[src/rtl/dcache_pkg.sv]
// ---------------------------------------------------------------------------
// dcache_pkg
// Shared definitions for the direct-mapped write-through data cache
// controller:
//   - address field widths and a helper that derives the tag width from
//     the index width
//   - controller state constants (3-bit encoding) and the state type
//   - a packed view of a byte address at the default geometry
// Optional feature macro used by the slice: DCACHE_STATS_EN (hit/miss
// counters in dcache_stats, instantiated by dcache_ctrl).
// ---------------------------------------------------------------------------
package dcache_pkg;

    localparam int ADDR_BITS   = 32;
    localparam int OFFSET_W    = 2;
    localparam int DEF_INDEX_W = 4;

    // Everything above the word offset and the line index is tag.
    function automatic int tag_w(input int index_w);
        return ADDR_BITS - index_w - OFFSET_W;
    endfunction

    function automatic int index_w(input int address_width);
        return address_width;
    endfunction

    localparam int DEF_TAG_W = tag_w(DEF_INDEX_W);

    localparam int STATE_W = 3;
    typedef logic [STATE_W-1:0] state_t;

    localparam logic [2:0] ST_INIT   = 3'd0;
    localparam logic [2:0] ST_IDLE   = 3'd1;
    localparam logic [2:0] ST_LOOKUP = 3'd2;
    localparam logic [2:0] ST_MEM_RD = 3'd3;
    localparam logic [2:0] ST_MEM_WR = 3'd4;

    // Byte address split at the default geometry (16 lines).
    typedef struct packed {
        logic [DEF_TAG_W-1:0]   tag;
        logic [DEF_INDEX_W-1:0] index;
        logic [OFFSET_W-1:0]    offset;
    } addr_fields_t;

endpackage

[src/rtl/dcache_stats.sv]
// ---------------------------------------------------------------------------
// dcache_stats
// Saturating read hit / read miss counters. Only instantiated when the
// DCACHE_STATS_EN macro is defined.
// Ports:
//   iCLK, iRST_N        clock, asynchronous active-low reset
//   iHit, iMiss         one-cycle pulses, one per read lookup outcome
//   oHitCnt, oMissCnt   32-bit counts, stick at 2**32-1
// ---------------------------------------------------------------------------
module dcache_stats (
    input  logic        iCLK,
    input  logic        iRST_N,
    input  logic        iHit,
    input  logic        iMiss,
    output logic [31:0] oHitCnt,
    output logic [31:0] oMissCnt
);

    always_ff @(posedge iCLK or negedge iRST_N) begin
        if (!iRST_N) begin
            oHitCnt  <= '0;
            oMissCnt <= '0;
        end else begin
            if (iHit && !(&oHitCnt))
                oHitCnt <= oHitCnt + 32'd1;
            if (iMiss && !(&oMissCnt))
                oMissCnt <= oMissCnt + 32'd1;
        end
    end

endmodule

[src/rtl/dcache_ctrl.sv]
// ---------------------------------------------------------------------------
// dcache_ctrl
// Controller for a direct-mapped, write-through, no-write-allocate data
// cache. The tag/valid/data array lives outside this block; its read port
// is registered (data for oIndex arrives one cycle later) and its write
// port writes oFill* at oIndex when oFillWe is high.
//
// Handshakes: the CPU raises iReq and holds iReq/iAddr/iWe/iWData stable
// while oStall is high; the transfer completes in the cycle oDone pulses.
// Toward memory, oMemReq and its address/data stay stable until the cycle
// iMemAck is high, which completes the transfer (ack may come in the very
// first request cycle).
//
// Ports:
//   iCLK, iRST_N                  clock, asynchronous active-low reset
//   iReq iWe iAddr iWData         CPU request
//   oStall oDone oRData           CPU response (oRData is 0 unless oDone)
//   oIndex iTag iV iData          array read port
//   oFillWe oFillV oFillTag oFillData   array write port (at oIndex)
//   oMemReq oMemWe oMemAddr oMemWData iMemAck iMemRData   memory port
//   oHitCnt oMissCnt              only with DCACHE_STATS_EN defined
//   oDbgState                     current controller state
// ---------------------------------------------------------------------------
module dcache_ctrl
    import dcache_pkg::*;
#(
    parameter  int ADDRESS_WIDTH = 4,
    parameter  int DATA_WIDTH    = 32,
    localparam int TAG_W         = tag_w(ADDRESS_WIDTH),
    localparam int IDX_W         = index_w(ADDRESS_WIDTH)
) (
    input  logic                  iCLK,
    input  logic                  iRST_N,
    // CPU side
    input  logic                  iReq,
    input  logic                  iWe,
    input  logic [31:0]           iAddr,
    input  logic [DATA_WIDTH-1:0] iWData,
    output logic                  oStall,
    output logic                  oDone,
    output logic [DATA_WIDTH-1:0] oRData,
    // array read
    output logic [IDX_W-1:0]      oIndex,
    input  logic [TAG_W-1:0]      iTag,
    input  logic                  iV,
    input  logic [DATA_WIDTH-1:0] iData,
    // array write
    output logic                  oFillWe,
    output logic                  oFillV,
    output logic [TAG_W-1:0]      oFillTag,
    output logic [DATA_WIDTH-1:0] oFillData,
    // memory side
    output logic                  oMemReq,
    output logic                  oMemWe,
    output logic [31:0]           oMemAddr,
    output logic [DATA_WIDTH-1:0] oMemWData,
    input  logic                  iMemAck,
    input  logic [DATA_WIDTH-1:0] iMemRData,
`ifdef DCACHE_STATS_EN
    output logic [31:0]           oHitCnt,
    output logic [31:0]           oMissCnt,
`endif
    output logic [STATE_W-1:0]    oDbgState
);

    state_t                state;
    logic [IDX_W-1:0]      sweep_idx;
    logic [31:0]           lat_addr;
    logic                  lat_we;
    logic [DATA_WIDTH-1:0] lat_wdata;
    logic                  lat_hit;   // lookup outcome, kept for write-hit update

    logic [TAG_W-1:0]      lat_tag;
    logic [IDX_W-1:0]      lat_idx;
    logic [31:0]           mem_addr;
    logic                  hit;

    assign lat_tag  = lat_addr[31:ADDRESS_WIDTH+2];
    assign lat_idx  = lat_addr[ADDRESS_WIDTH+1:2];
    // Memory is word addressed; the byte offset is always cleared.
    assign mem_addr = lat_addr & 32'hFFFF_FFFC;
    // Only meaningful in LOOKUP, when the array output belongs to lat_idx.
    assign hit      = iV && (iTag == lat_tag);

    assign oDbgState = state;

    always_ff @(posedge iCLK or negedge iRST_N) begin
        if (!iRST_N) begin
            state     <= ST_INIT;
            sweep_idx <= '0;
            lat_addr  <= '0;
            lat_we    <= 1'b0;
            lat_wdata <= '0;
            lat_hit   <= 1'b0;
        end else begin
            case (state)
                ST_INIT: begin
                    sweep_idx <= sweep_idx + 1'b1;
                    if (&sweep_idx)
                        state <= ST_IDLE;
                end
                ST_IDLE: begin
                    if (iReq) begin
                        lat_addr  <= iAddr;
                        lat_we    <= iWe;
                        lat_wdata <= iWData;
                        state     <= ST_LOOKUP;
                    end
                end
                ST_LOOKUP: begin
                    lat_hit <= hit;
                    if (lat_we)
                        state <= ST_MEM_WR;
                    else if (hit)
                        state <= ST_IDLE;
                    else
                        state <= ST_MEM_RD;
                end
                ST_MEM_RD: if (iMemAck) state <= ST_IDLE;
                ST_MEM_WR: if (iMemAck) state <= ST_IDLE;
                default:   state <= ST_INIT;
            endcase
        end
    end

    always_comb begin
        oIndex    = lat_idx;
        oFillWe   = 1'b0;
        oFillV    = 1'b0;
        oFillTag  = lat_tag;
        oFillData = '0;
        oMemReq   = 1'b0;
        oMemWe    = 1'b0;
        oMemAddr  = '0;
        oMemWData = '0;
        oDone     = 1'b0;
        oRData    = '0;
        case (state)
            ST_INIT: begin
                oIndex   = sweep_idx;
                oFillWe  = 1'b1;
                oFillTag = '0;
            end
            // The array read is launched here so the line is ready in LOOKUP.
            ST_IDLE: oIndex = iAddr[ADDRESS_WIDTH+1:2];
            ST_LOOKUP: begin
                if (!lat_we && hit) begin
                    oDone  = 1'b1;
                    oRData = iData;
                end
            end
            ST_MEM_RD: begin
                oMemReq  = 1'b1;
                oMemAddr = mem_addr;
                if (iMemAck) begin
                    oFillWe   = 1'b1;
                    oFillV    = 1'b1;
                    oFillData = iMemRData;
                    oDone     = 1'b1;
                    oRData    = iMemRData;
                end
            end
            ST_MEM_WR: begin
                oMemReq   = 1'b1;
                oMemWe    = 1'b1;
                oMemAddr  = mem_addr;
                oMemWData = lat_wdata;
                if (iMemAck) begin
                    oDone = 1'b1;
                    // No write-allocate: only an already-present line is updated.
                    if (lat_hit) begin
                        oFillWe   = 1'b1;
                        oFillV    = 1'b1;
                        oFillData = lat_wdata;
                    end
                end
            end
            default: ;
        endcase
    end

    assign oStall = (state == ST_INIT) || (iReq && !oDone);

`ifdef DCACHE_STATS_EN
    dcache_stats u_stats (
        .iCLK     (iCLK),
        .iRST_N   (iRST_N),
        .iHit     ((state == ST_LOOKUP) && !lat_we && hit),
        .iMiss    ((state == ST_LOOKUP) && !lat_we && !hit),
        .oHitCnt  (oHitCnt),
        .oMissCnt (oMissCnt)
    );
`endif

endmodule

[config.mk]
export PLATFORM = ihp-sg13g2
export DESIGN_NAME = dcache_ctrl
export DESIGN_NICKNAME = d
export VERILOG_FILES = /design/src/rtl/dcache_pkg.sv /design/src/rtl/dcache_stats.sv /design/src/rtl/dcache_ctrl.sv
export SDC_FILE = /design/constraint.sdc
export NUM_CORES = 1
export LEC_CHECK = 0
export BUFFER_PORTS_ARGS = -buffer_cell sg13g2_buf_2
export CAP_MARGIN = 30
export CORE_MARGIN = 20
export CORE_UTILIZATION = 45
export CTS_CLUSTER_DIAMETER = 40
export CTS_CLUSTER_SIZE = 6
export DETAILED_ROUTE_END_ITERATION = 7
export GPL_ROUTABILITY_DRIVEN = 1
export HOLD_SLACK_MARGIN = 0.02
export PLACE_DENSITY = 0.86
export SLEW_MARGIN = 20
export SYNTH_ARGS = -nofsm -noshare
export SYNTH_HDL_FRONTEND = slang
export SYNTH_SLANG_ARGS = --single-unit
[constraint.sdc]
create_clock -name iCLK -period 1.8 [get_ports iCLK]
set_clock_uncertainty 0.2 [all_clocks]
set_input_delay 0.18 -clock iCLK [delete_from_list [all_inputs] [get_ports iCLK]]
set_output_delay 0.18 -clock iCLK [all_outputs]
set_load 0.02 [all_outputs]
[ihp-sg13g2_excerpts/config.mk]
# Some lines of ihp-sg13g2/config.mk
# A value set with ?= is a default, which the design's own settings replace.
export DONT_USE_CELLS += \
sg13g2_lgcp_1 \
sg13g2_sighold \
sg13g2_slgcp_1 \
sg13g2_dfrbp_2
export IO_PLACER_V ?= Metal2
export IO_PLACER_H ?= Metal3
export CORE_MARGIN ?= 17.5
export PLACE_DENSITY ?= 0.65
export MIN_ROUTING_LAYER    ?= Metal2
export MAX_ROUTING_LAYER    ?= Metal5
[ihp-sg13g2_excerpts/tech.lef]
# Some lines of ihp-sg13g2/lef/sg13g2_tech.lef
LAYER Metal1
  TYPE ROUTING ;
  DIRECTION HORIZONTAL ;
  PITCH 0.42 ;
  WIDTH 0.16 ;
END Metal1
LAYER Metal2
  TYPE ROUTING ;
  DIRECTION VERTICAL ;
  PITCH 0.48 ;
  WIDTH 0.20 ;
END Metal2
LAYER Metal3
  TYPE ROUTING ;
  DIRECTION HORIZONTAL ;
  PITCH 0.42 ;
  WIDTH 0.20 ;
END Metal3
LAYER Metal4
  TYPE ROUTING ;
  DIRECTION VERTICAL ;
  PITCH 0.48 ;
  WIDTH 0.20 ;
END Metal4
LAYER Metal5
  TYPE ROUTING ;
  DIRECTION HORIZONTAL ;
  PITCH 0.42 ;
  WIDTH 0.20 ;
END Metal5
# Some lines of ihp-sg13g2/lef/sg13g2_stdcell.lef
SITE CoreSite
  CLASS CORE ;
  SIZE 0.48 BY 3.78 ;
END CoreSite
[ihp-sg13g2_excerpts/setRC.tcl]
# Some lines of ihp-sg13g2/setRC.tcl
# Resistance in kohm and capacitance in pF, per um of wire. Final timing uses extracted values instead.
set_layer_rc -layer Metal2 -resistance 2.53519E-03 -capacitance 1.69121E-04
set_layer_rc -layer Metal3 -resistance 1.54329E-03 -capacitance 1.82832E-04
set_layer_rc -layer Metal4 -resistance 6.31424E-04 -capacitance 1.66454E-04
set_layer_rc -layer Metal5 -resistance 6.84051E-04 -capacitance 8.57431E-05
set_wire_rc -signal -resistance 2.07259E-03 -capacitance 1.73072E-04
set_wire_rc -clock -resistance 2.48603E-03 -capacitance 1.44812E-04
[ihp-sg13g2_excerpts/cells.lib]
/* Parts of the Liberty data used for synthesis and timing (excerpt, values as in the source). It
   holds, for a selection of cell families, the type with the most total area after synthesis of run
   1. It also covers part of the worst setup path after layout of run 1. Delay tables are given for
   some arcs of that path. Further tables are examples, with their first few index points only.
   Other cells, attributes and tables are omitted. */
/* ihp-sg13g2/lib/sg13g2_stdcell_typ_1p20V_25C.lib */
library (sg13g2_stdcell_typ_1p20V_25C) {
  delay_model : table_lookup;
  capacitive_load_unit (1,pf);
  leakage_power_unit : "1pW";
  time_unit : "1ns";
  voltage_unit : "1V";
  nom_temperature : 25;
  nom_voltage : 1.2;
  operating_conditions (sg13g2_stdcell_typ_1p20V_25C) {
    process : 1;
    temperature : 25;
    voltage : 1.2;
  }
  lu_table_template (TIMING_DELAY_7x7ds1) {
    variable_1 : input_net_transition;
    variable_2 : total_output_net_capacitance;
  }
  power_lut_template (passive_POWER_7x1ds1) {
    variable_1 : input_transition_time;
  }
  cell (sg13g2_a21o_1) {
    area : 12.7008;
    cell_leakage_power : 158.296;
    pin (X) {
      direction : "output";
      function : "((A1*A2)+B1)";
    }
    pin (A1) {
      direction : "input";
      capacitance : 0.00271758;
    }
    pin (A2) {
      direction : "input";
      capacitance : 0.00280734;
    }
    pin (B1) {
      direction : "input";
      capacitance : 0.00263163;
    }
  }
  cell (sg13g2_and2_1) {
    area : 9.072;
    cell_leakage_power : 137.61;
    pin (X) {
      direction : "output";
      function : "(A*B)";
    }
    pin (A) {
      direction : "input";
      capacitance : 0.00254256;
    }
    pin (B) {
      direction : "input";
      capacitance : 0.00253612;
    }
  }
  cell (sg13g2_and4_1) {
    area : 14.5152;
    pin (X) {
      direction : "output";
      function : "(A*B*C*D)";
      timing () {
        related_pin : "C";
        timing_sense : positive_unate;
        timing_type : combinational;
        cell_rise (TIMING_DELAY_7x7ds1) {
          index_1 ("0.0186, 0.0966, 0.174, 0.3294, 0.6408, 1.263, 2.5074");
          index_2 ("0.001, 0.0234, 0.039, 0.0648, 0.108, 0.18, 0.3");
          values ( \
            "0.135677, 0.218892, 0.264012, 0.336482, 0.456441, 0.65585, 0.988265", \
            "0.163985, 0.247489, 0.292928, 0.36531, 0.48539, 0.684994, 1.01794", \
            "0.185561, 0.270213, 0.315775, 0.388469, 0.508559, 0.708161, 1.04128", \
            "0.219531, 0.307341, 0.353256, 0.42628, 0.546785, 0.74646, 1.07889", \
            "0.270197, 0.363509, 0.410133, 0.483019, 0.603446, 0.803371, 1.13614", \
            "0.337828, 0.445484, 0.495133, 0.56716, 0.688023, 0.887675, 1.21953", \
            "0.431613, 0.562597, 0.6174, 0.694354, 0.817206, 1.01706, 1.35046" \
          );
        }
      }
    }
    pin (A) {
      direction : "input";
      capacitance : 0.00236977;
    }
    pin (B) {
      direction : "input";
      capacitance : 0.00249579;
    }
    pin (C) {
      direction : "input";
      capacitance : 0.00249119;
    }
    pin (D) {
      direction : "input";
      capacitance : 0.00249915;
    }
  }
  cell (sg13g2_buf_2) {
    area : 9.072;
    pin (X) {
      direction : "output";
      function : "A";
      timing () {
        related_pin : "A";
        timing_sense : positive_unate;
        timing_type : combinational;
        cell_fall (TIMING_DELAY_7x7ds1) {
          index_1 ("0.0186, 0.0966, 0.174, 0.3294, 0.6408, 1.263, 2.5074");
          index_2 ("0.001, 0.0468, 0.078, 0.1296, 0.216, 0.36, 0.6");
          values ( \
            "0.0610477, 0.122568, 0.157706, 0.215185, 0.311077, 0.470558, 0.736255", \
            "0.0973287, 0.160149, 0.195372, 0.252816, 0.348678, 0.508213, 0.773823", \
            "0.121182, 0.185907, 0.221283, 0.278717, 0.374545, 0.533945, 0.799671", \
            "0.154834, 0.224317, 0.259635, 0.317004, 0.4127, 0.572011, 0.837483", \
            "0.200369, 0.278554, 0.314848, 0.371552, 0.466412, 0.625818, 0.890958", \
            "0.25536, 0.348347, 0.386094, 0.442896, 0.537948, 0.696205, 0.961124", \
            "0.323575, 0.436744, 0.478766, 0.539276, 0.635419, 0.794093, 1.05872" \
          );
        }
      }
    }
    pin (A) {
      direction : "input";
      capacitance : 0.00261926;
    }
  }
  cell (sg13g2_dfrbpq_1) {
    area : 48.9888;
    cell_leakage_power : 510.516;
    pin (Q) {
      direction : "output";
      function : "IQ";
    }
    pin (CLK) {
      direction : "input";
      capacitance : 0.00276968;
      internal_power () {
        rise_power (passive_POWER_7x1ds1) {
          index_1 ("0.0186, 0.0966, 0.174");
          values ( \
            "0.0110468, 0.0106605, 0.0106869" \
          );
        }
      }
    }
    pin (D) {
      direction : "input";
      capacitance : 0.00141962;
    }
    pin (RESET_B) {
      direction : "input";
      capacitance : 0.00508666;
    }
    ff (IQ,IQN) {
      clear : "RESET_B'";
      clocked_on : "CLK";
      next_state : "D";
    }
  }
  cell (sg13g2_mux2_1) {
    area : 18.144;
    cell_leakage_power : 246.339;
    pin (X) {
      direction : "output";
      function : "(!S*A0)+(S*A1)";
    }
    pin (A0) {
      direction : "input";
      capacitance : 0.00278055;
    }
    pin (A1) {
      direction : "input";
      capacitance : 0.00288461;
    }
    pin (S) {
      direction : "input";
      capacitance : 0.00505031;
    }
  }
  cell (sg13g2_nor3_2) {
    area : 16.3296;
    pin (Y) {
      direction : "output";
      function : "!(A+B+C)";
      timing () {
        related_pin : "C";
        timing_sense : negative_unate;
        timing_type : combinational;
        cell_rise (TIMING_DELAY_7x7ds1) {
          index_1 ("0.0186, 0.0966, 0.174, 0.3294, 0.6408, 1.263, 2.5074");
          index_2 ("0.001, 0.0468, 0.078, 0.1296, 0.216, 0.36, 0.6");
          values ( \
            "0.0462979, 0.253526, 0.390759, 0.617562, 0.997037, 1.62928, 2.68308", \
            "0.0695274, 0.282839, 0.420789, 0.648393, 1.02916, 1.66096, 2.71514", \
            "0.0837911, 0.313448, 0.451341, 0.678827, 1.05892, 1.69223, 2.74592", \
            "0.103388, 0.372808, 0.514885, 0.74282, 1.1224, 1.75539, 2.80949", \
            "0.131708, 0.469908, 0.631673, 0.872589, 1.25616, 1.88833, 2.94145", \
            "0.171893, 0.606864, 0.806901, 1.08925, 1.50625, 2.1514, 3.20189", \
            "0.229713, 0.794729, 1.05377, 1.40776, 1.91268, 2.63493, 3.73142" \
          );
        }
      }
    }
    pin (A) {
      direction : "input";
      capacitance : 0.00575969;
    }
    pin (B) {
      direction : "input";
      capacitance : 0.0057518;
    }
    pin (C) {
      direction : "input";
      capacitance : 0.00557185;
    }
  }
}
======== The excerpt's cells in the synthesized netlist of run 1 ========
instances and area
  library cell                   number  area of all instances (um2)
  dfrbpq_1                       71      3478.2
  mux2_1                         64      1161.2
  and2_1                         95      861.8
  a21o_1                         32      406.4
  buf_2                          17      154.2
  nor3_2                         1       16.3
  and4_1                         1       14.5
  types not in the excerpt (25)  206     2004.8
  all cells                      487     8097.6

======== Worst setup path after layout of run 1, arc by arc ========
With extracted wires. A load is pins plus wire; the timer also models wire resistance, so a delay can differ from the table's value at that load.
launch
  path type ............................... register to output
  launch clock arrival .................... 0.3271 ns
arc by arc
  library cell  arc       edges         wire delay to the input (ns)  input transition (ns)  fanout  load (pF)  arc delay (ns)
  dfrbpq_2      CLK -> Q  rise -> rise  0.0000                        0.0329                 2       0.0117     0.1911
  xnor2_1       A -> Y    rise -> rise  0.0002                        0.0377                 1       0.0178     0.1606
  and4_1        C -> X    rise -> rise  0.0004                        0.1714                 1       0.0078     0.2104
  nand4_1       A -> Y    rise -> fall  0.0001                        0.0566                 1       0.0034     0.0897
  buf_2         A -> X    fall -> fall  0.0000                        0.0864                 2       0.0143     0.1107
  nor3_2        C -> Y    fall -> rise  0.0003                        0.0357                 1       0.0094     0.0896
  buf_8         A -> X    rise -> rise  0.0001                        0.0951                 8       0.1084     0.1334
  buf_8         A -> X    rise -> rise  0.0026                        0.0677                 8       0.0417     0.0956
  a21o_1        A1 -> X   rise -> rise  0.0003                        0.0348                 1       0.0203     0.1488
  buf_8         A -> X    rise -> rise  0.0006                        0.0938                 1       0.0245     0.1016
end of the path
  arrival ................................. 1.6638 ns
  required time ........................... 1.4200 ns
  path slack .............................. -0.2438 ns

==> results of run 1 <==
==> logic make-up (layout without fill, tap and decap cells) <==
logic type	after synthesis	after routing	synth area share (%)
buffers and inverters	71	542	6.83
other	1	2	0.0896
AO/OA/AOI/OAI	78	78	10.2
XOR/XNOR	30	30	5.38
AND/OR/NAND/NOR	171	171	19.9
multiplexers	65	65	14.6
flip-flops	71	71	43.0
==> worst max-delay path, delay by kind of cell, from the launching register on <==
kind	cells	cell delay, ps
buffers and inverters	4	440
and+or+nand+nor	3	390
xor gates and xnor gates	1	160
DFF	1	190
AOI/OAI and AO/OA	1	150
==> layout make-up <==
type                       instances  area, µm²
timing repair buffer             481       5780
tie                                2       14.5
sequential                        71       3520
clock inverter                     9       49.0
fill                             582       3050
inverter                          35        203
multi-input combinational        344       4200
clock buffer                      17        392
==> routing by layer <==
layer,GRT usage [%],up-vias
Metal1,-,2596
Metal2,36.7,2820
Metal3,20.0,364
Metal4,0.903,2
Metal5,0,-
==> flip-flops by register name, summed over array words and instances (netlist names) <==
name,cells
lat_addr,30
lat_hit,1
lat_wdata,32
lat_we,1
oDbgState,3
sweep_idx,4
==> synth_stat cells, types with 6 or more instances <==
library cell	number
inv_1	35
nor2_1	7
nand4_1	6
a21o_1	32
buf_2	17
a21oi_1	41
and2_1	95
xor2_1	13
nand2_1	6
xnor2_1	17
dfrbpq_1	71
nor2b_1	34
buf_1	13
mux2_1	64
==> metrics by stage <==
stage          worst slack (ps)  setup TNS, ps  cells
5_1_grt                    -312          -9820    959
3_3_place_gp               82.7              0    837
6_report                   -244          -6560    959
4_1_cts                    -149          -4380    948
3_5_place_dp               25.6              0    837
2_1_floorplan               236              0    488
==> worst paths after layout <==
kind,startpoint,end
max,lat_addr[26]$_DFFE_PN0P_,oRData[18]
min,sweep_idx[3]$_DFFE_PN0P_,sweep_idx[3]$_DFFE_PN0P_
max reg2reg,oDbgState[1]$_DFFE_PN0P_,lat_wdata[14]$_DFFE_PN0P_
min reg2reg,sweep_idx[3]$_DFFE_PN0P_,sweep_idx[3]$_DFFE_PN0P_
max in group asynchronous,iRST_N,lat_addr[10]$_DFFE_PN0P_
min in group asynchronous,iRST_N,lat_wdata[3]$_DFFE_PN0P_
==> power groups by stage <==
stage / combinational [mW] / clock (mW) / sequential [mW]
floorplan: 2.35 / 0 / 3.55
global placement: 3.58 / 0 / 3.69
detailed placement: 3.67 / 0 / 3.73
CTS: 4.00 / 1.15 / 3.73
global route: 4.64 / 1.23 / 3.88
finish: 4.41 / 1.15 / 3.82
==> timing repair <==
| action | 4_1_cts | 5_1_grt |
|---|---|---|
| endpoints found under the hold margin | 69 | 0 |
| gates resized for setup | 61 | 82 |
| pin swaps | 36 | 18 |
| setup buffers | 19 | 12 |
| gates cloned | 0 | 0 |
| hold buffers | 66 | 0 |
| setup endpoints to repair | 127 | 128 |
==> flow_metrics.py, run 1 <==
metrics = {
    "worst_setup_path": {
        "r2r_cells": 6,
        "reg2reg_slack_ps": 280,
        "cp-start-kind": "register",
        "path_common_cell": "buf_8",
        "max_stage_delay_ps": 210,
        "critPathRequiredTime_ps": 1420,
        "crit_arrival_ps": 1660,
        "crit_chain": "xnor2_1 -> and4_1 -> nand4_1 -> buf_2 -> nor3_2 -> buf_8 -> buf_8 -> a21o_1 -> buf_8",
        "worstSetupPathType": "register to output pin",
        "crit_slowest_cell": "and4_1",
        "setup.worst_path.end_class": "output pin",
        "path_max_fanout": 8,
    },
    "power": {
        "leakage_nw": 369,
        "p_comb_share_pct": 47.0,
        "swShare_pct": 34.2,
        "vdd_drop_max_mv": 16.2,
        "p_sw_mw": 3.21,
        "p_int_mw": 6.17,
        "power.density_nw_per_um2": 663,
        "pwr-share-clk_pct": 12.3,
        "power.total_mw": 9.38,
        "seqPwrFrac_pct": 40.7,
    },
    "clock_network": {
        "cts_sinks": 71,
        "clk_pin_slew_worst_paths_ps": 30,
        "clk_latency_ps": 330,
        "root_buffer": "buf_4",
        "clock_path_buffers": 2,
        "cts_tree": "done",
        "h-tree-depth": 4,
        "cts_inserted_buffers": 17,
    },
    "synthesis": {
        "ys.flop_type": "dfrbpq_1",
        "synthCells": 487,
        "syn_area_um2": 8100,
        "yosysTopAreaCellShare_pct": 43.0,
        "synth_seq_cells": 71,
        "yosysWarnings": 1,
        "syn_area_per_cell_um2": 16.6,
        "yosysSeqAreaShare_pct": 43.0,
        "synth_cell_types": 32,
        "ys_top_cells_by_area": "dfrbpq_1 (43%), mux2_1 (14%), and2_1 (11%), a21o_1 (5.0%), a21oi_1 (4.6%)",
        "yosysTopAreaCell": "dfrbpq_1",
    },
    "floorplan": {
        "row_count": 34,
        "dieHeight_um": 174,
        "die-area_um2": 30300,
        "taps": 0,
        "core_area_um2": 17200,
        "boundaryPins": 327,
        "start_util_pct": 47.0,
        "fp.dieW_um": 174,
    },
    "cells_and_area": {
        "fin_nets": 1112,
        "final_core_util_pct": 82.3,
        "n_antenna_cell": 0,
        "final_cell_mix": "buf_2 (290), and2_1 (87), buf_8 (81)",
        "final_area_um2": 14200,
        "drive_gt1_share_pct": 46.8,
        "final_common_cell": "buf_2",
        "syn2layout_area_growth_pct": 74.9,
    },
    "global_route": {
        "grt_pass1_vias": 5418,
        "grt_max_degree": 17,
        "antenna_found_initial": 0,
        "grt_pass1_wl_mm": 46.3,
        "grt_usage_pct": 13.9,
        "grt_overflow": 0,
    },
    "routing": {
        "drt_iter0_markers": 452,
        "routedWlPerCell_um": 36.9,
        "wl_metal4_mm": 2.77,
        "wl_mm": 35.4,
        "ant_nets": 0,
        "drc": 0,
        "dr.pass1.iters": 5,
        "top_layer": "Metal5",
        "wl_metal2_mm": 18.8,
        "routed-via-count": 5782,
        "wl_metal3_mm": 13.8,
        "routed_via_density": 6.03,
    },
    "sta": {
        "hold_viol": 0,
        "setup_viol": 34,
        "slew_violations": 0,
        "drv_fanout": 1,
        "finalCritPeriodShare_pct": 114,
        "hold_ws_ps": 106,
        "post-route-min-period_ps": 2040,
        "rsz0062_at_grt": "yes",
        "fin_ws_ps": -244,
        "worst_pin_slew_ps": 249,
        "slew_headroom_pct": 90.1,
        "fmax_mhz": 489,
    },
    "placed_design": {
        "gp_congestion": 0.641,
        "postPlaceCellArea_um2": 11300,
        "io_buffers": 322,
        "dp_hpwl_mm": 23.2,
    },
    "run": {
        "cap_violations": 0,
    },
    "worst_hold_path": {
        "min_path_cells": 1,
        "hp-class": "register to register",
    },
    "status": {
        "violations": "fanout limit, setup timing",
        "status": "finished, violations left",
    },
}
Power figures use the tool's default switching activity.
==> run 2: changes to the inputs <==
==> constraint.sdc (replaced) <==
create_clock -name iCLK -period 1.8 [get_ports iCLK]
set_clock_uncertainty 0.2 [all_clocks]
set_input_delay 0.09 -clock iCLK [delete_from_list [all_inputs] [get_ports iCLK]]
set_output_delay 0.09 -clock iCLK [all_outputs]
set_load 0.02 [all_outputs]
==> flow_metrics.py, run 2 (synthesis gave the netlist of run 1 again) <==
metrics = {
    "run": {
        "cap_violations": 0,
    },
    "power": {
        "vdd_drop_max_mv": 6.47,
        "power.total_mw": 9.18,
        "leakage_nw": 391,
        "power.density_nw_per_um2": 670,
    },
    "cells_and_area": {
        "syn2layout_area_growth_pct": 69.2,
        "top_register": "lat_wdata",
        "instances_no_fill": 960,
        "final_core_util_pct": 79.6,
        "final_area_um2": 13700,
        "largest_reg_flops": 32,
        "n_antenna_cell": 0,
        "final_cell_mix": "buf_2 (313), and2_1 (94), dlygate4sd3_1 (70)",
        "final_common_cell": "buf_2",
        "fin_nets": 1113,
        "top_regs": "lat_wdata: 32 flops, lat_addr: 30 flops, sweep_idx: 4 flops",
        "drive_gt1_share_pct": 42.1,
    },
    "worst_setup_path": {
        "cp_top_family": "simple AND/OR/NAND/NOR gates",
        "path_common_cell": "buf_8",
        "setup.worst_path.end_class": "output pin",
        "critPathRequiredTime_ps": 1510,
        "worstSetupPathType": "register to output pin",
        "path_max_fanout": 8,
        "path_buf_inv": 4,
        "crit_slowest_cell": "nor4_2",
        "cp-start-kind": "register",
        "crit_chain": "xor2_1 -> nor4_2 -> nand4_1 -> buf_2 -> nor3_2 -> buf_8 -> buf_16 -> a21o_1 -> buf_8",
        "crit_arrival_ps": 1680,
        "max_stage_delay_ps": 210,
        "reg2reg_slack_ps": 210,
    },
    "placed_design": {
        "dp_hpwl_mm": 23.1,
        "pre_cts_slack_ps": 68.0,
        "dp.cells": 837,
        "postPlaceCellArea_um2": 11200,
        "gp_congestion": 0.644,
        "io_buffers": 322,
    },
    "routing": {
        "wl_metal2_mm": 17.4,
        "routed-via-count": 5547,
        "top_layer": "Metal4",
        "drt_iter0_markers": 409,
        "ant_nets": 0,
        "drc": 0,
        "routedWlPerCell_um": 34.5,
        "wl_metal4_mm": 2.14,
        "wl_mm": 33.1,
        "routed_via_density": 5.78,
        "wl_metal3_mm": 13.5,
        "dr.pass1.iters": 4,
    },
    "floorplan": {
        "core_area_um2": 17200,
        "dieHeight_um": 174,
        "start_util_pct": 47.0,
        "die-area_um2": 30300,
        "row_count": 34,
        "fp.dieW_um": 174,
        "boundaryPins": 327,
        "taps": 0,
    },
    "sta": {
        "finalCritPeriodShare_pct": 109,
        "rsz0062_at_grt": "yes",
        "fmax_mhz": 507,
        "hold_viol": 0,
        "setup_viol": 34,
        "post-route-min-period_ps": 1970,
        "worst_pin_slew_ps": 249,
        "drv_fanout": 1,
        "slew_violations": 0,
        "fin_ws_ps": -171,
        "slew_headroom_pct": 90.1,
    },
    "global_route": {
        "grt_pass1_wl_mm": 46.8,
        "grt_max_degree": 17,
        "antenna_found_initial": 0,
        "grt_pass1_vias": 5481,
        "grt_overflow": 0,
        "grt_usage_pct": 14.0,
    },
    "status": {
        "status": "finished, violations left",
        "violations": "fanout limit, setup timing",
    },
    "clock_network": {
        "clock_path_buffers": 2,
        "clk_latency_ps": 330,
        "cts_tree": "done",
        "cts_sinks": 71,
        "root_buffer": "buf_4",
        "h-tree-depth": 4,
        "clk_pin_slew_worst_paths_ps": 30,
        "cts_inserted_buffers": 17,
    },
    "worst_hold_path": {
        "hp-class": "register to register",
    },
}
-- run 2: through the flow --
stage	hold WS, ps	setup TNS (ps)
finish	104	-4400
global route	71.3	-8300
floorplan	-13.0	0
global placement	74.5	0
detailed placement	79.4	0
CTS	70.7	-1930
-- run 2: worst paths after layout --
check / end / start / cells past startpoint
max reg2reg: lat_addr[6]$_DFFE_PN0P_ / oDbgState[1]$_DFFE_PN0P_ / 5
min in group asynchronous: lat_addr[24]$_DFFE_PN0P_ / iRST_N / 2
max in group asynchronous: lat_addr[31]$_DFFE_PN0P_ / iRST_N / 4
max: oRData[20] / lat_addr[14]$_DFFE_PN0P_ / 9
min reg2reg: sweep_idx[3]$_DFFE_PN0P_ / sweep_idx[3]$_DFFE_PN0P_ / 1
min: sweep_idx[3]$_DFFE_PN0P_ / sweep_idx[3]$_DFFE_PN0P_ / 1
-- run 2: cell type report --
class | instances | area, µm²
Timing Repair Buffer | 482 | 5460
Sequential cell | 71 | 3510
Clock inverter | 9 | 49.0
Tie cell | 2 | 14.5
Multi-Input combinational cell | 344 | 4080
Clock buffer | 17 | 392
Inverter | 35 | 191
Fill cell | 593 | 3510
-- run 2: timing repair --
| action | CTS | global route |
|---|---|---|
| endpoints found under the hold margin | 80 | 0 |
| gates resized for setup | 54 | 36 |
| hold buffers | 70 | 0 |
| endpoints found under the setup margin | 83 | 114 |
| pin swaps | 32 | 14 |
| setup buffers | 13 | 16 |
-- run 2: report_power, final --
part           internal, mW  switching (mW)
Clock                 0.683           0.448
Combinational          2.15            2.12
Sequential             3.26           0.522
-- run 2: per-layer routing --
layer / global-route usage, % / vias up
Metal2: 37.3 / 2631
Metal3: 20.1 / 325
Metal4: 0.814 / 0
Metal5: 0 / -
Metal1: - / 2591
==> run 3: changes to the inputs <==
--- a/config.mk
+++ b/config.mk
@@ -9,12 +9,11 @@
 export CAP_MARGIN = 30
 export CORE_MARGIN = 20
 export CORE_UTILIZATION = 45
-export CTS_CLUSTER_DIAMETER = 40
 export CTS_CLUSTER_SIZE = 6
 export DETAILED_ROUTE_END_ITERATION = 7
 export GPL_ROUTABILITY_DRIVEN = 1
 export HOLD_SLACK_MARGIN = 0.02
-export PLACE_DENSITY = 0.86
+export PLACE_DENSITY = 0.83
 export SLEW_MARGIN = 20
 export SYNTH_ARGS = -nofsm -noshare
 export SYNTH_HDL_FRONTEND = slang
==> flow_metrics.py, run 3 (synthesis gave the netlist of run 1 again) <==
metrics = {
    "status": {
        "status": "finished, violations left",
        "violations": "fanout limit, setup timing",
    },
    "worst_setup_path": {
        "worstSetupPathType": "register to output pin",
        "r2r_cells": 5,
        "crit_slowest_cell": "dfrbpq_2",
        "path_common_cell": "buf_8",
        "cp-start-kind": "register",
        "setup.worst_path.end_class": "output pin",
        "crit_arrival_ps": 1640,
        "max_stage_delay_ps": 210,
        "crit_chain": "xnor2_1 -> and4_1 -> nand4_1 -> buf_2 -> nor3_2 -> buf_8 -> buf_8 -> a21o_1 -> buf_8",
        "path_max_fanout": 7,
        "critPathRequiredTime_ps": 1510,
    },
    "cells_and_area": {
        "n_antenna_cell": 0,
        "regArea_um2": 3500,
        "final_cell_mix": "buf_2 (304), and2_1 (94), dlygate4sd3_1 (67)",
        "fin_nets": 1101,
        "top_register": "lat_wdata",
        "fillers": 641,
        "syn2layout_area_growth_pct": 68.1,
        "final_common_cell": "buf_2",
        "multi_input_area_um2": 4100,
        "top_regs": "lat_wdata: 32 flops, lat_addr: 30 flops, sweep_idx: 4 flops",
        "instances_no_fill": 948,
        "largest_reg_flops": 32,
        "drive_gt1_share_pct": 42.0,
        "final_core_util_pct": 79.1,
    },
    "floorplan": {
        "boundaryPins": 327,
        "taps": 0,
        "core_area_um2": 17200,
        "start_util_pct": 47.0,
        "die-area_um2": 30300,
        "fp.dieW_um": 174,
        "row_count": 34,
        "dieHeight_um": 174,
    },
    "sta": {
        "slew_headroom_pct": 90.3,
        "rsz0062_at_grt": "yes",
        "worst_pin_slew_ps": 242,
        "fmax_mhz": 517,
        "hold_viol": 0,
        "post-route-min-period_ps": 1930,
        "drv_fanout": 1,
        "slew_violations": 0,
        "fin_ws_ps": -134,
        "setup_viol": 33,
        "finalCritPeriodShare_pct": 107,
    },
    "clock_network": {
        "clock_path_buffers": 2,
        "h-tree-depth": 4,
        "root_buffer": "buf_4",
        "clk_latency_ps": 330,
        "cts_tree": "done",
        "cts_inserted_buffers": 17,
        "clk_pin_slew_worst_paths_ps": 30,
        "cts_sinks": 71,
    },
    "placed_design": {
        "dp.cells": 835,
        "gp_congestion": 0.658,
        "io_buffers": 322,
        "dp_hpwl_mm": 23.2,
    },
    "global_route": {
        "grt_pass1_vias": 5405,
        "grt_usage_pct": 13.4,
        "grt_pass1_wl_mm": 44.6,
        "grt_overflow": 0,
        "grt_max_degree": 17,
        "antenna_found_initial": 0,
    },
    "routing": {
        "routedWlPerCell_um": 34.6,
        "ant_nets": 0,
        "dr.pass1.iters": 5,
        "routed_via_density": 5.82,
        "wl_mm": 32.8,
        "routed-via-count": 5521,
        "drt_iter0_markers": 361,
        "drc": 0,
    },
    "worst_hold_path": {
        "hp-class": "input port to register",
        "min_path_cells": 7,
    },
    "power": {
        "swShare_pct": 33.5,
        "p_sw_mw": 3.04,
        "vdd_drop_max_mv": 8.89,
        "power.density_nw_per_um2": 667,
        "p_int_mw": 6.04,
        "leakage_nw": 386,
        "seqPwrFrac_pct": 41.5,
        "pwr-share-clk_pct": 12.5,
        "power.total_mw": 9.08,
        "p_comb_share_pct": 46.0,
    },
    "run": {
        "cap_violations": 0,
    },
}
run 3: cell types whose count changed in the layout (fill, tap and decap cells not counted):
cell	delta
buf_1	-3
dfrbpq_1	+2
nor3_2	+1
nand2b_1	-1
dlygate4sd3_1	-3
buf_8	+8
buf_16	-2
nor3_1	-1
nand2b_2	+1
buf_2	-9
buf_4	-3
dfrbpq_2	-2
run 3: path summary, 6_finish.rpt:
check	endpoint	slack, ps	from
worst min register to register	sweep_idx[2]$_DFFE_PN0P_	110	sweep_idx[2]$_DFFE_PN0P_
min in group asynchronous	lat_wdata[2]$_DFFE_PN0P_	150	iRST_N
worst max-delay path	oRData[19]	-130	lat_addr[18]$_DFFE_PN0P_
worst max register to register	lat_we$_DFFE_PN0P_	200	oDbgState[1]$_DFFE_PN0P_
worst min-delay path	oDbgState[1]$_DFFE_PN0P_	80	iTag[15]
max in group asynchronous	sweep_idx[1]$_DFFE_PN0P_	740	iRST_N
run 3: area by class of cell:
cell class,instances,share of cell area [%]
tie cells,2,0.107
clock buffers,17,2.88
clock inverters,9,0.360
inverters,35,1.40
repair buffers,470,39.4
multi-input cells,344,30.1
flip-flops and latches,71,25.7
run 3: critical path, delay by kind of cell, from the launching register on:
| family | cells | cell delay (ps) |
|---|---|---|
| buffers and inverters | 4 | 450 |
| AO/OA/AOI/OAI | 1 | 150 |
| AND/OR/NAND/NOR | 3 | 410 |
| XOR/XNOR | 1 | 100 |
| flip-flops | 1 | 210 |
run 3: metrics by stage:
| step | setup TNS, ps | setup slack, ps | hold slack (ps) | instance area, µm² |
|---|---|---|---|---|
| 6_report | -2720 | -134 | 81.1 | 13600 |
| 5_1_grt | -7020 | -271 | 87.5 | 13600 |
| 4_1_cts | -1960 | -87.1 | 48.3 | 13200 |
| 3_5_place_dp | 0 | 82.3 | 79.5 | 11200 |
| 3_3_place_gp | 0 | 137 | 78.4 | 11200 |
| 2_1_floorplan | 0 | 326 | -13.0 | 8100 |
run 3: power by group through the flow:
stage                     Sequential (mW)  Combinational, mW  Clock (mW)
after floorplan                      3.55               2.35           0
after detailed placement             3.75               3.68           0
after CTS                            3.75               3.93        1.15
after global placement               3.71               3.60           0
after global routing                 3.84               4.41        1.23
final                                3.77               4.18        1.13
run 3: per-layer routing:
layer / part of all wire (%) / wire length, µm / track usage, % / vias up
Metal3: 44 / 14400 / 20.6 / 297
Metal1: - / - / - / 2571
Metal4: 6.1 / 2000 / 0.621 / 0
Metal5: 0 / 0 / 0 / -
Metal2: 50 / 16400 / 33.9 / 2653
run 3: repair_timing:
action | 4_1_cts | 5_1_grt
endpoints found under the hold margin | 76 | 0
hold buffers | 67 | 0
pin swaps | 30 | 17
setup buffers | 14 | 7
resized for setup | 55 | 36
cloned | 0 | 0
endpoints found under the setup margin | 107 | 122
